## src/rtl/id_ex_stage.sv

```systemverilog
// ---------------------------------------------------------------------------
// id_ex_stage
//
// ID/EX pipeline register of a classic five-stage in-order pipeline. It
// captures the decoded instruction leaving ID, resolves the destination
// register, computes operand forwarding selects for the instruction as it
// enters EX, and detects the load-use hazard that forces a one-cycle bubble.
//
// Ports
//   clk, rst           rising-edge clock, asynchronous active-high reset
//   stall              freeze: every register holds its value
//   flush              squash: load a bubble regardless of stall
//   id_valid           ID holds a real instruction
//   id_rs/rt/rd        source and destination specifiers
//   id_rs_data/rt_data register-file read data
//   id_imm             sign-extended immediate
//   id_reg_write, id_mem_read, id_mem_write, id_alu_src, id_reg_dst, id_alu_op
//                      decoded controls
//   mem_reg_write, mem_rd
//                      write enable and destination of the instruction in MEM
//   ex_*               registered EX controls, operands and resolved dest
//   fwd_a_sel/b_sel    registered operand selects:
//                      0 = register file, 1 = EX/MEM result, 2 = MEM/WB result
//   load_use_hazard    combinational; upstream holds PC and IF/ID when high
//
// Valid semantics: ex_valid marks a real instruction in EX. A bubble is an
// all-zero register image (ex_valid = 0, controls, dest, data, selects = 0),
// so downstream stages never need to qualify controls with ex_valid.
//
// Update priority per edge: rst > flush > stall > load-use bubble > capture.
// ---------------------------------------------------------------------------
module id_ex_stage #(
  parameter int DATA_W  = 32,
  parameter int RADDR_W = 5
) (
  input  logic               clk,
  input  logic               rst,
  input  logic               stall,
  input  logic               flush,
  input  logic               id_valid,
  input  logic [RADDR_W-1:0] id_rs,
  input  logic [RADDR_W-1:0] id_rt,
  input  logic [RADDR_W-1:0] id_rd,
  input  logic [DATA_W-1:0]  id_rs_data,
  input  logic [DATA_W-1:0]  id_rt_data,
  input  logic [DATA_W-1:0]  id_imm,
  input  logic               id_reg_write,
  input  logic               id_mem_read,
  input  logic               id_mem_write,
  input  logic               id_alu_src,
  input  logic               id_reg_dst,
  input  logic [3:0]         id_alu_op,
  input  logic               mem_reg_write,
  input  logic [RADDR_W-1:0] mem_rd,
  output logic               ex_valid,
  output logic               ex_reg_write,
  output logic               ex_mem_read,
  output logic               ex_mem_write,
  output logic               ex_alu_src,
  output logic [3:0]         ex_alu_op,
  output logic [RADDR_W-1:0] ex_dest,
  output logic [DATA_W-1:0]  ex_rs_data,
  output logic [DATA_W-1:0]  ex_rt_data,
  output logic [DATA_W-1:0]  ex_imm,
  output logic [1:0]         fwd_a_sel,
  output logic [1:0]         fwd_b_sel,
  output logic               load_use_hazard
);

  localparam logic [1:0] FWD_RF  = 2'd0;
  localparam logic [1:0] FWD_EX  = 2'd1;
  localparam logic [1:0] FWD_MEM = 2'd2;

  // Pipeline registers
  logic               ex_valid_q,     ex_valid_d;
  logic               ex_reg_write_q, ex_reg_write_d;
  logic               ex_mem_read_q,  ex_mem_read_d;
  logic               ex_mem_write_q, ex_mem_write_d;
  logic               ex_alu_src_q,   ex_alu_src_d;
  logic [3:0]         ex_alu_op_q,    ex_alu_op_d;
  logic [RADDR_W-1:0] ex_dest_q,      ex_dest_d;
  logic [DATA_W-1:0]  ex_rs_data_q,   ex_rs_data_d;
  logic [DATA_W-1:0]  ex_rt_data_q,   ex_rt_data_d;
  logic [DATA_W-1:0]  ex_imm_q,       ex_imm_d;
  logic [1:0]         fwd_a_sel_q,    fwd_a_sel_d;
  logic [1:0]         fwd_b_sel_q,    fwd_b_sel_d;

  // Producer qualifiers. Register 0 is hard-wired, so a write to it never
  // produces a value worth forwarding.
  logic ex_produces;
  logic mem_produces;
  logic hazard;

  // Forwarding selects for the instruction being captured. The instruction
  // currently in EX will be in MEM next cycle, so a match against it selects
  // the EX/MEM result; the instruction in MEM now selects MEM/WB. The EX
  // match is tested first because it is the younger, more recent producer.
  logic [1:0] fwd_a_next;
  logic [1:0] fwd_b_next;

  always_comb begin
    ex_produces  = ex_valid_q && ex_reg_write_q && (ex_dest_q != '0);
    mem_produces = mem_reg_write && (mem_rd != '0);

    fwd_a_next = FWD_RF;
    if (ex_produces && (ex_dest_q == id_rs)) begin
      fwd_a_next = FWD_EX;
    end else if (mem_produces && (mem_rd == id_rs)) begin
      fwd_a_next = FWD_MEM;
    end

    fwd_b_next = FWD_RF;
    if (ex_produces && (ex_dest_q == id_rt)) begin
      fwd_b_next = FWD_EX;
    end else if (mem_produces && (mem_rd == id_rt)) begin
      fwd_b_next = FWD_MEM;
    end
  end

  // A load in EX cannot forward its data until it reaches MEM/WB, so a
  // dependent instruction in ID must wait one cycle. Gated by stall and
  // flush: while frozen or squashed no bubble insertion is requested.
  always_comb begin
    hazard = 1'b0;
    if (!stall && !flush && id_valid && ex_valid_q && ex_mem_read_q &&
        (ex_dest_q != '0) && ((ex_dest_q == id_rs) || (ex_dest_q == id_rt))) begin
      hazard = 1'b1;
    end
  end

  assign load_use_hazard = hazard;

  // Next-state selection
  always_comb begin
    // Default: hold (covers stall)
    ex_valid_d     = ex_valid_q;
    ex_reg_write_d = ex_reg_write_q;
    ex_mem_read_d  = ex_mem_read_q;
    ex_mem_write_d = ex_mem_write_q;
    ex_alu_src_d   = ex_alu_src_q;
    ex_alu_op_d    = ex_alu_op_q;
    ex_dest_d      = ex_dest_q;
    ex_rs_data_d   = ex_rs_data_q;
    ex_rt_data_d   = ex_rt_data_q;
    ex_imm_d       = ex_imm_q;
    fwd_a_sel_d    = fwd_a_sel_q;
    fwd_b_sel_d    = fwd_b_sel_q;

    if (flush || (!stall && hazard)) begin
      // Bubble: all-zero image
      ex_valid_d     = 1'b0;
      ex_reg_write_d = 1'b0;
      ex_mem_read_d  = 1'b0;
      ex_mem_write_d = 1'b0;
      ex_alu_src_d   = 1'b0;
      ex_alu_op_d    = 4'd0;
      ex_dest_d      = '0;
      ex_rs_data_d   = '0;
      ex_rt_data_d   = '0;
      ex_imm_d       = '0;
      fwd_a_sel_d    = FWD_RF;
      fwd_b_sel_d    = FWD_RF;
    end else if (!stall) begin
      // Normal capture
      ex_valid_d     = id_valid;
      ex_reg_write_d = id_reg_write;
      ex_mem_read_d  = id_mem_read;
      ex_mem_write_d = id_mem_write;
      ex_alu_src_d   = id_alu_src;
      ex_alu_op_d    = id_alu_op;
      ex_dest_d      = id_reg_dst ? id_rd : id_rt;
      ex_rs_data_d   = id_rs_data;
      ex_rt_data_d   = id_rt_data;
      ex_imm_d       = id_imm;
      fwd_a_sel_d    = fwd_a_next;
      fwd_b_sel_d    = fwd_b_next;
    end
  end

  always_ff @(posedge clk or posedge rst) begin
    if (rst) begin
      ex_valid_q     <= 1'b0;
      ex_reg_write_q <= 1'b0;
      ex_mem_read_q  <= 1'b0;
      ex_mem_write_q <= 1'b0;
      ex_alu_src_q   <= 1'b0;
      ex_alu_op_q    <= 4'd0;
      ex_dest_q      <= '0;
      ex_rs_data_q   <= '0;
      ex_rt_data_q   <= '0;
      ex_imm_q       <= '0;
      fwd_a_sel_q    <= FWD_RF;
      fwd_b_sel_q    <= FWD_RF;
    end else begin
      ex_valid_q     <= ex_valid_d;
      ex_reg_write_q <= ex_reg_write_d;
      ex_mem_read_q  <= ex_mem_read_d;
      ex_mem_write_q <= ex_mem_write_d;
      ex_alu_src_q   <= ex_alu_src_d;
      ex_alu_op_q    <= ex_alu_op_d;
      ex_dest_q      <= ex_dest_d;
      ex_rs_data_q   <= ex_rs_data_d;
      ex_rt_data_q   <= ex_rt_data_d;
      ex_imm_q       <= ex_imm_d;
      fwd_a_sel_q    <= fwd_a_sel_d;
      fwd_b_sel_q    <= fwd_b_sel_d;
    end
  end

  assign ex_valid     = ex_valid_q;
  assign ex_reg_write = ex_reg_write_q;
  assign ex_mem_read  = ex_mem_read_q;
  assign ex_mem_write = ex_mem_write_q;
  assign ex_alu_src   = ex_alu_src_q;
  assign ex_alu_op    = ex_alu_op_q;
  assign ex_dest      = ex_dest_q;
  assign ex_rs_data   = ex_rs_data_q;
  assign ex_rt_data   = ex_rt_data_q;
  assign ex_imm       = ex_imm_q;
  assign fwd_a_sel    = fwd_a_sel_q;
  assign fwd_b_sel    = fwd_b_sel_q;

endmodule

```

## config.mk

```make
export PLATFORM = asap7
export DESIGN_NAME = id_ex_stage
export DESIGN_NICKNAME = d
export VERILOG_FILES = /design/src/rtl/id_ex_stage.sv
export SDC_FILE = /design/constraint.sdc
export NUM_CORES = 1
export LEC_CHECK = 0
export BUFFER_PORTS_ARGS = -buffer_cell BUFx2_ASAP7_75t_R
export CAP_MARGIN = 5
export CORE_UTILIZATION = 35
export CORNER = BC
export DETAILED_ROUTE_END_ITERATION = 16
export PLACE_DENSITY = 0.64
export SYNTH_ARGS = -nofsm -noshare
export SYNTH_HDL_FRONTEND = slang
export SYNTH_SLANG_ARGS = --single-unit
```

## constraint.sdc

```tcl
# times in ps, capacitances in fF
create_clock -name clk -period 450 [get_ports clk]
set_clock_uncertainty 15 [all_clocks]
set_input_delay 22.5 -clock clk [delete_from_list [all_inputs] [get_ports clk]]
set_output_delay 22.5 -clock clk [all_outputs]
set_load 2 [all_outputs]
```

; Word-level counts from Yosys, hierarchy flattened
; Cells that the tools add are included.
[classes]
n_eq_ne = 5
n_mux = 30
reduce_logical = 20
[op_table]
columns = cell, n
row1 = 32-bit two-way mux, 6
row2 = 5-bit == test, 4
row3 = 2-bit two-way mux, 8
row4 = 5-bit two-way mux, 3
row5 = 1-bit logical AND, 14
row6 = 1-bit two-way mux, 11
row7 = 5-bit nonzero test, 2
row8 = 4-bit two-way mux, 2
row9 = 1-bit zero test, 2
row10 = 1-bit logical OR, 2
row11 = "2-bit by 1-bit inequality test with 1-bit output, second input constant", 1
[totals]
reg_bits = 114
input_bits = 131
output_inout_bits = 115
wordCells = 67

; Logic depth before layout (Yosys ltp)
; Gate-level depths: netlist of run 1.
[logic_depth]
ltp_word = 11
depth_mapped = 6
ltp_nobuf = 4

; Worst setup path after synthesis of run 1
; OpenSTA, ideal clock, no wires.
[synth_timing]
path_kind = register to output
startpoint = register ex_dest_q[4] (netlist: ex_dest[4])
endpoint = output load_use_hazard
arrival_ps = 183.3
required_ps = 412.5
path_slack_ps = 229.2
path_stages_with_launch = 7
path_buffers = 2
cell_sequence = DFFASRHQNx1 -> XNOR2x2 -> OR5x1 -> AO21x2 -> BUFx6f -> BUFx6f -> INVx1
[synth_between]
elab_chain_cells = 4
elab_cells_between_ends = 7
cone_classes = 2 x eq/ne / 1 x mux / 4 x reduce/logical
[synth_lines]
columns = item, line_no
row1 = start: declaration, 81  ; logic [RADDR_W-1:0] ex_dest_q, ex_dest_d;
row2 = start signal: assignment, 201  ; ex_dest_q <= ex_dest_d;
row3 = 5-bit == test / 5-bit nonzero test (equally long branches), 126  ; (ex_dest_q != '0) && ((ex_dest_q == id_rs) || (ex_dest_q == id_rt))) begin
row4 = 1-bit logical OR / 1-bit logical AND (equally long branches), "126, 125"
row5 = 1-bit logical AND *, 126
row6 = 1-bit two-way mux *, 125  ; if (!stall && !flush && id_valid && ex_valid_q && ex_mem_read_q &&
row7 = end: declaration, 67  ; output logic load_use_hazard
; Mark *: on every way between the ends. The rest lies on a longest branch, timed or not.

; Worst setup path in the final report of run 1
[layout_timing]
startpoint = register ex_dest_q[2] (netlist: ex_dest[2])
endpoint = register ex_rt_data_q[30] (netlist: ex_rt_data[30])
[layout_between]
elab_chain_cells = 7
elab_cells_between_ends = 11
cone_classes = 3 x eq/ne / 2 x mux / 6 x reduce/logical
[layout_lines]
columns = item, line_no
row1 = 5-bit == test / 5-bit nonzero test (equally long branches), 126
row2 = 1-bit logical OR / 1-bit logical AND (equally long branches), "126, 125"
row3 = 1-bit logical AND *, 126
row4 = 1-bit two-way mux *, 125
row5 = 1-bit logical AND *, 149  ; if (flush || (!stall && hazard)) begin
row6 = 1-bit logical OR *, 149
row7 = 2-bit by 1-bit inequality test with 1-bit output (no line) / 32-bit two-way mux (equally long branches), n/a
row8 = end signal: assignment, 203  ; ex_rt_data_q <= ex_rt_data_d;
row9 = end: declaration, 83  ; logic [DATA_W-1:0] ex_rt_data_q, ex_rt_data_d;
; Marked as above.
; A chain may end at the register's enable or synchronous reset.

==> results_dict.tcl, run 1 <==
set metrics [dict create \
    postPlaceCellArea_um2 94.0 \
    ir_drop_uv 2670 \
    wl_per_cell_um 1.85 \
    root_buffer "BUFx4" \
    die_x_um 16.2 \
    io_buffers 245 \
    drive_above_1_share_pct 60.0 \
    ctsLongestPathBuffers 2 \
    drv_cap 0 \
    finalHoldViolations 47 \
    htreeDepth 4 \
    cts_sinks 114 \
    p_per_area_mw_per_mm2 7500 \
    arrival_ps 374 \
    synth_top_area_share_pct 61.2 \
    r2r-start "ex_dest[2]" \
    dp.final_hpwl_um 1320 \
    violations "hold timing" \
    die_height_um 16.2 \
    synthFlopType "DFFASRHQNx1" \
    path_class "reg -> reg" \
    critPathLaunchType "flip-flop" \
    remaining_drc_errors 0 \
    fillCellCount 910 \
    synth_area_um2 70.7 \
    cts_tree "done" \
    setup_violations 0 \
    antenna_cells 0 \
    start_util_pct 35.6 \
    clk_latency_ps 61 \
    yosys-top-cells-area "DFFASRHQNx1 61%, AO32x1 18%, INVx1 7.4%" \
    synthToLayoutAreaGrowth_pct 81.1 \
    dr_total_vias 7778 \
    avgSynthCellArea_um2 0.164 \
    rsz0062_at_grt "no" \
    fin_area_um2 128 \
    placed_cells 861 \
    async_reset_ff_share_pct 100 \
    worst_r2r_path_depth 6 \
    grt_pass1_vias 6429 \
    fin_hold_ws_ps -3.14 \
    detail_route.iter0.violations 222 \
    setup_tns_ps 0 \
    rows 52 \
    cp-end-kind "flip-flop" \
    critical_path_required_ps 491 \
    fmax_mhz 3000 \
    p_total_uw 960 \
    r2r_end "ex_rt_data[30]" \
    grt_overflow 0 \
    critPathCapture "ex_rt_data[30]" \
    drv_slew 0 \
    path_clk_slew_ps 12 \
    yosysUniqueCellTypes 18 \
    io_pins 246 \
    fin_util_pct 64.4 \
    cts_made_buffers 17 \
    tightest_slew_ps 210 \
    fin_crit_ps 334 \
    startpoint "ex_dest[2]" \
    routed_via_density 6.04 \
    synth_warnings 1 \
    grt_pass1_wl_um 3180 \
    synthCells 431 \
    core_um2 199 \
    die_area_um2 263 \
    wl_um 2380 \
    ys_top_cells_by_count "119 x INVx1, 114 x DFFASRHQNx1, 111 x AO32x1, 30 x BUFx2, 20 x XNOR2x2" \
    worst-r2r-setup-slack_ps 116 \
    post-cts-setup-buffer-count 0 \
    nNetsFinal 1302 \
    firstDrtPassIters 4 \
    grt_max_degree 115 \
    seq_area_frac_synth_pct 61.2 \
    ant_nets 0 \
    fin_cells 1288 \
    outcome "complete, but fails checks" \
    slew_headroom_pct 34.5 \
    cp_max_fo 63 \
    gp_congestion 0.563 \
    synth.most_common_cell "INVx1" \
    leakagePower_uw 0.0610 \
    track_usage_pct 9.34 \
    synth_largest_area_cell "DFFASRHQNx1" \
    hold_path.class "in -> reg" \
    ys_ff_latch 114 \
    fin_crit_sh_pct 74.1 \
]
flip-flops by register name, summed over array words and instances, names as in the netlist:
signal        flops
ex_alu_op         4
ex_dest           5
ex_alu_src        1
fwd_a_sel         2
ex_imm           32
ex_rs_data       32
ex_mem_write      1
ex_reg_write      1
ex_mem_read       1
ex_valid          1
fwd_b_sel         2
ex_rt_data       32
worst min path at each step:
stage,from,end,cells after the start
3_5_place_dp,id_rt_data[26],ex_rt_data[26],2
4_1_cts,id_alu_op[1],ex_alu_op[1],2
5_1_grt,id_rt_data[1],ex_rt_data[1],5
6_report,id_rt_data[1],ex_rt_data[1],5
3_3_place_gp,id_alu_op[3],ex_alu_op[3],2
2_1_floorplan,id_imm[10],ex_imm[10],1
power by group:
| part | internal (uW) | switching, uW | total (uW) |
|---|---|---|---|
| clock | 285 | 167 | 453 |
| sequential | 275 | 7.83 | 283 |
| combinational | 127 | 97.0 | 224 |
critical path: stages, from the launching register on:
cell and delay (ps):
DFFASRHQNx1 51, XNOR2x2 29, OR5x1 38, AO21x2 59
BUFx6f 42, AO32x2 41, BUFx2 14
cell usage in the layout (no fill, tap or decap), drive strengths merged:
master / netlist / routed
BUF: 36 / 669
INV: 119 / 126
DFFASRHQN: 114 / 114
TIEHI: 1 / 114
AO32: 114 / 114
XNOR2: 20 / 20
AND2: 6 / 6
AO21: 6 / 6
OR5: 3 / 3
AND5: 3 / 3
NOR2: 3 / 3
OR3: 2 / 2
OA21: 2 / 2
OR4: 1 / 1
AND3: 1 / 1
metal layers:
metal	vias up	wire [um]	track usage (%)
M5	0	122	3.44
M7	-	0	0
M3	700	1200	18.0
M2	4059	721	19.6
M1	2887	-	-
M6	0	0	0
M4	132	338	5.14
layout make-up:
class	count	area [um^2]	area share (%)
multi-input combinational	161	19.2	15.0
tie	114	4.99	3.90
clock buffer	25	4.58	3.58
timing repair buffer	644	47.2	36.9
clock inverter	7	0.554	0.433
tap	104	3.03	2.37
sequential	114	43.2	33.8
inverter	119	5.22	4.08
per-stage QoR:
step / setup WS (ps) / hold WS (ps)
detailed placement: 163 / 23.8
CTS: 128 / -40.0
finish: 116 / -3.14
global route: 114 / -4.98
global placement: 158 / 23.6
floorplan: 202 / 12.0
cell families (layout without fill, tap and decap cells):
family | after synthesis | in the layout | synth area share (%)
other | 1 | 114 | 0.0619
xor gates and xnor gates | 20 | 20 | 4.54
AOI/OAI and AO/OA | 122 | 122 | 19.9
DFF | 114 | 114 | 61.2
buffers and inverters | 155 | 795 | 11.7
and+or+nand+nor | 19 | 19 | 2.62
what timing repair did:
action	4_1_cts	5_1_grt
hold endpoints to repair	222	192
hold buffers	180	215
resized for setup	0	0
Note: power is estimated with default switching activity, not from simulation.
==> inputs of run 2 (changes only) <==
clock period = 340 ps   (was 450 ps; I/O delays follow)
==> results_dict.tcl, run 2 (synthesis results as in run 1) <==
set metrics [dict create \
    cpPeakStageDelay_ps 55 \
    cp_max_fo 40 \
    track_usage_pct 9.40 \
    r2r_end "ex_imm[15]" \
    grt_max_degree 55 \
    finalHoldViolations 54 \
    io_pins 246 \
    routed_via_density 6.00 \
    violations "hold timing" \
    ant_nets 0 \
    cts_sinks 114 \
    drv_slew 0 \
    die_area_um2 263 \
    path_clk_slew_ps 11 \
    nNetsFinal 1310 \
    grt_pass1_wl_um 3180 \
    ctsLongestPathBuffers 2 \
    core_um2 199 \
    dr_wl_m3_um 1240 \
    firstDrtPassIters 4 \
    critical_path_required_ps 308 \
    remaining_drc_errors 0 \
    io_buffers 245 \
    slew_headroom_pct 35.9 \
    grt_pass1_vias 6393 \
    synthToLayoutAreaGrowth_pct 81.9 \
    clk_latency_ps 61 \
    fmax_mhz 3280 \
    ir_drop_uv 3870 \
    mostFrequentLayoutCell "BUFx2" \
    holdPathEnd "ex_rs_data[3]" \
    min_from "id_rs_data[3]" \
    htreeDepth 4 \
    dr_total_vias 7760 \
    m2_length_um 721 \
    dp.final_hpwl_um 1390 \
    hold_path.class "in -> reg" \
    drv_cap 0 \
    rows 52 \
    grt_overflow 0 \
    post-cts-setup-buffer-count 0 \
    fin_util_pct 64.7 \
    final_cell_mix "643 x BUFx2, 118 x INVx1, 114 x DFFASRHQNx1, 114 x TIEHIx1, 111 x AO32x1" \
    path_cells "XNOR2x2 -> OR5x1 -> AO21x2 -> INVx1 -> BUFx2" \
    detail_route.iter0.violations 223 \
    cts_made_buffers 17 \
    fin_hold_ws_ps -8.20 \
    die_x_um 16.2 \
    wl_m4_um 357 \
    p_total_uw 1270 \
    critPathLaunchType "flip-flop" \
    tightest_slew_ps 205 \
    cts_tree "done" \
    hold_depth 5 \
    drive_above_1_share_pct 60.1 \
    gp_congestion 0.548 \
    cp-end-kind "output pin" \
    worst_r2r_path_depth 6 \
    die_height_um 16.2 \
    fin_crit_sh_pct 89.6 \
    arrival_ps 273 \
    path_class "reg -> out" \
    worst-r2r-setup-slack_ps 52 \
    outcome "complete, but fails checks" \
    rsz0062_at_grt "no" \
    p_per_area_mw_per_mm2 9840 \
    cpMaxStageDelayCell "AO21x2" \
    setup_violations 0 \
    wl_per_cell_um 1.87 \
    r2r-start "ex_dest[4]" \
    fin_crit_ps 305 \
    setup_tns_ps 0 \
    root_buffer "BUFx4" \
    start_util_pct 35.6 \
    leakagePower_uw 0.0618 \
    wl_um 2420 \
    antenna_cells 0 \
]
[run 2: changes by cell type in the layout (fill, tap and decap cells not counted), sizes merged]
cell / previous run / this run
BUF: 669 / 678
INV: 126 / 122
[run 2: layout make-up]
type	instances	area (um^2)
clock buffers	26	4.80
clock inverters	3	0.233
fillers	949	70.1
inverters	119	5.22
multi-input cells	161	19.2
flip-flops and latches	114	43.2
well taps	104	3.03
tie cells	114	4.99
repair buffers	652	47.9
[run 2: power breakdown]
| group | total (uW) | switching [uW] | internal, uW |
|---|---|---|---|
| registers | 375 | 10.5 | 364 |
| clock network | 592 | 205 | 387 |
| logic | 298 | 129 | 169 |
| total | 1270 | 345 | 920 |
[run 2: metrics by stage]
step,worst slack [ps],std cells,area [um^2]
2_1_floorplan,97.2,544,75.6
3_3_place_gp,77.3,868,94.7
3_5_place_dp,73.6,868,94.7
4_1_cts,33.6,1077,113
5_1_grt,26.5,1293,129
6_report,35.3,1293,129
[run 2: per-layer routing]
metal  track usage (%)  vias to the layer above  share of wire, %
M7                   0                        -                 0
M6                   0                        0                 0
M5                3.66                        2               4.2
M4                5.80                      125                15
M3                17.8                      670                51
M2                19.3                     4063                30
M1                   -                     2900                 -
[run 2: what timing repair did]
item                      CTS  global route
hold buffers              180           216
hold endpoints to repair  158           158
gates resized for setup     0             0
[run 2: critical path: cells and delay by family, from the launching register on]
kind | cells | cell delay (ps)
AO/OA/AOI/OAI | 1 | 55
flip-flops | 1 | 51
AND/OR/NAND/NOR | 1 | 39
buffers and inverters | 2 | 34
XOR/XNOR | 1 | 29
[run 2: how the worst max path moves through the flow]
stage / from / to / slack (ps) / depth (start not counted)
after floorplan: rst / ex_alu_op[0] / 97 / 1
after global placement: ex_dest[0] / ex_imm[16] / 77 / 5
after detailed placement: ex_dest[4] / ex_imm[24] / 74 / 5
after CTS: ex_dest[4] / load_use_hazard / 34 / 5
after global routing: ex_dest[4] / load_use_hazard / 27 / 5
final: ex_dest[4] / load_use_hazard / 35 / 5
==> inputs of run 3 (changes only) <==
CTS_BUF_LIST = BUFx4_ASAP7_75t_R   (was unset)
REMOVE_ABC_BUFFERS = 1   (was unset)
==> results_dict.tcl, run 3 (synthesis results as in run 1) <==
set metrics [dict create \
    firstDrtPassIters 4 \
    io_pins 246 \
    cp_max_fo 35 \
    cts_sinks 114 \
    hold_path.class "in -> reg" \
    wl_um 2300 \
    p_per_area_mw_per_mm2 8020 \
    fin_crit_sh_pct 89.2 \
    outcome "complete, but fails checks" \
    core_um2 199 \
    ctsLongestPathBuffers 2 \
    remaining_drc_errors 0 \
    arrival_ps 271 \
    violations "hold timing" \
    path_class "reg -> out" \
    gp_congestion 0.543 \
    htreeDepth 4 \
    drv_cap 0 \
    start_util_pct 35.6 \
    grt_pass1_vias 6497 \
    die_height_um 16.2 \
    rows 52 \
    dr_total_vias 7649 \
    io_buffers 245 \
    grt_max_degree 65 \
    die_area_um2 263 \
    cts-resized-gates 0 \
    root_buffer "BUFx4" \
    worst_r2r_path_depth 6 \
    cts_made_buffers 17 \
    final_cell_mix "641 x BUFx2, 118 x INVx1, 114 x DFFASRHQNx1, 114 x TIEHIx1, 111 x AO32x1" \
    die_x_um 16.2 \
    ant_nets 0 \
    r2r_end "ex_rt_data[18]" \
    grt_pass1_wl_um 3170 \
    dp.final_hpwl_um 1330 \
    rsz0062_at_grt "no" \
    worst-r2r-setup-slack_ps 61 \
    synthToLayoutAreaGrowth_pct 78.6 \
    wl_per_cell_um 1.77 \
    clk_latency_ps 53 \
    leakagePower_uw 0.0591 \
    hold_depth 5 \
    holdPathEnd "ex_imm[10]" \
    setup_violations 0 \
    fin_crit_ps 303 \
    track_usage_pct 9.37 \
    setup_tns_ps 0 \
    ir_drop_uv 2760 \
    tightest_slew_ps 159 \
    drive_above_1_share_pct 60.1 \
    r2r-start "ex_dest[0]" \
    nNetsFinal 1309 \
    path_clk_slew_ps 16 \
    cp-end-kind "output pin" \
    detail_route.iter0.violations 189 \
    antenna_cells 0 \
    min_from "id_imm[10]" \
    critPathLaunchType "flip-flop" \
    cts_tree "done" \
    critical_path_required_ps 308 \
    grt_overflow 0 \
    finalHoldViolations 45 \
    fin_hold_ws_ps -2.58 \
    fmax_mhz 3300 \
    drv_slew 0 \
    fin_ws_ps 36.7 \
    mostFrequentLayoutCell "BUFx2" \
    routed_via_density 5.92 \
    slew_headroom_pct 50.3 \
    pre_cts_ws_ps 80.4 \
]
[run 3: changes by cell type in the layout (fill, tap and decap cells not counted), sizes merged]
| cell | before | now |
|---|---|---|
| BUF | 678 | 669 |
| INV | 122 | 131 |
[run 3: repair_timing]
item | 4_1_cts | 5_1_grt
hold endpoints to repair | 154 | 154
setup buffers | 0 | 0
hold buffers | 180 | 216
[run 3: layer usage]
layer / wire (um) / up-vias / share of wire, % / track usage, %
M1: - / 2899 / - / -
M2: 696 / 3970 / 30 / 19.1
M3: 1190 / 633 / 52 / 18.4
M4: 304 / 147 / 13 / 4.77
M5: 104 / 0 / 4.5 / 4.02
M6: 0 / 0 / 0 / 0
M7: 0 / - / 0 / 0
[run 3: stage by stage]
| step | instances | utilization, % | power [uW] | hold slack (ps) | instance area, um^2 |
|---|---|---|---|---|---|
| finish | 1293 | 63.5 | 1010 | -2.58 | 126 |
| global route | 1293 | 63.5 | 1050 | -6.12 | 126 |
| CTS | 1077 | 55.6 | 955 | -40.4 | 110 |
| detailed placement | 867 | 47.6 | 571 | 18.3 | 94.6 |
| global placement | 867 | 47.6 | 570 | 18.2 | 94.6 |
| floorplan | 508 | - | 489 | 6.57 | 72.6 |
[run 3: how the worst max path moves through the flow]
stage,depth (start not counted),end,from
floorplan,4,ex_reg_write,ex_dest[4]
global placement,5,ex_rs_data[6],ex_dest[4]
detailed placement,5,ex_imm[19],ex_dest[0]
CTS,5,load_use_hazard,ex_dest[0]
global route,5,load_use_hazard,ex_dest[0]
finish,5,load_use_hazard,ex_dest[0]
[run 3: cell type report]
cell class,count,area (um^2)
clock buffers,18,1.84
clock inverters,12,0.875
fillers,951,72.4
inverters,119,5.22
multi-input cells,161,19.2
flip-flops and latches,114,43.2
well taps,104,3.03
tie cells,114,4.99
repair buffers,651,47.8
[run 3: report_power, final]
group	total (uW)	leakage, uW	switching, uW	internal (uW)
registers	372	0.0121	10.5	362
clock network	343	0.00196	201	142
logic	297	0.0451	127	169
total	1010	0.0591	339	673
[run 3: critical path, stage by stage, from the launching register on]
cell and delay [ps]:
DFFASRHQNx1 53, XNOR2x2 29, OR5x1 39, AO21x2 47, INVx1 17, BUFx2 19
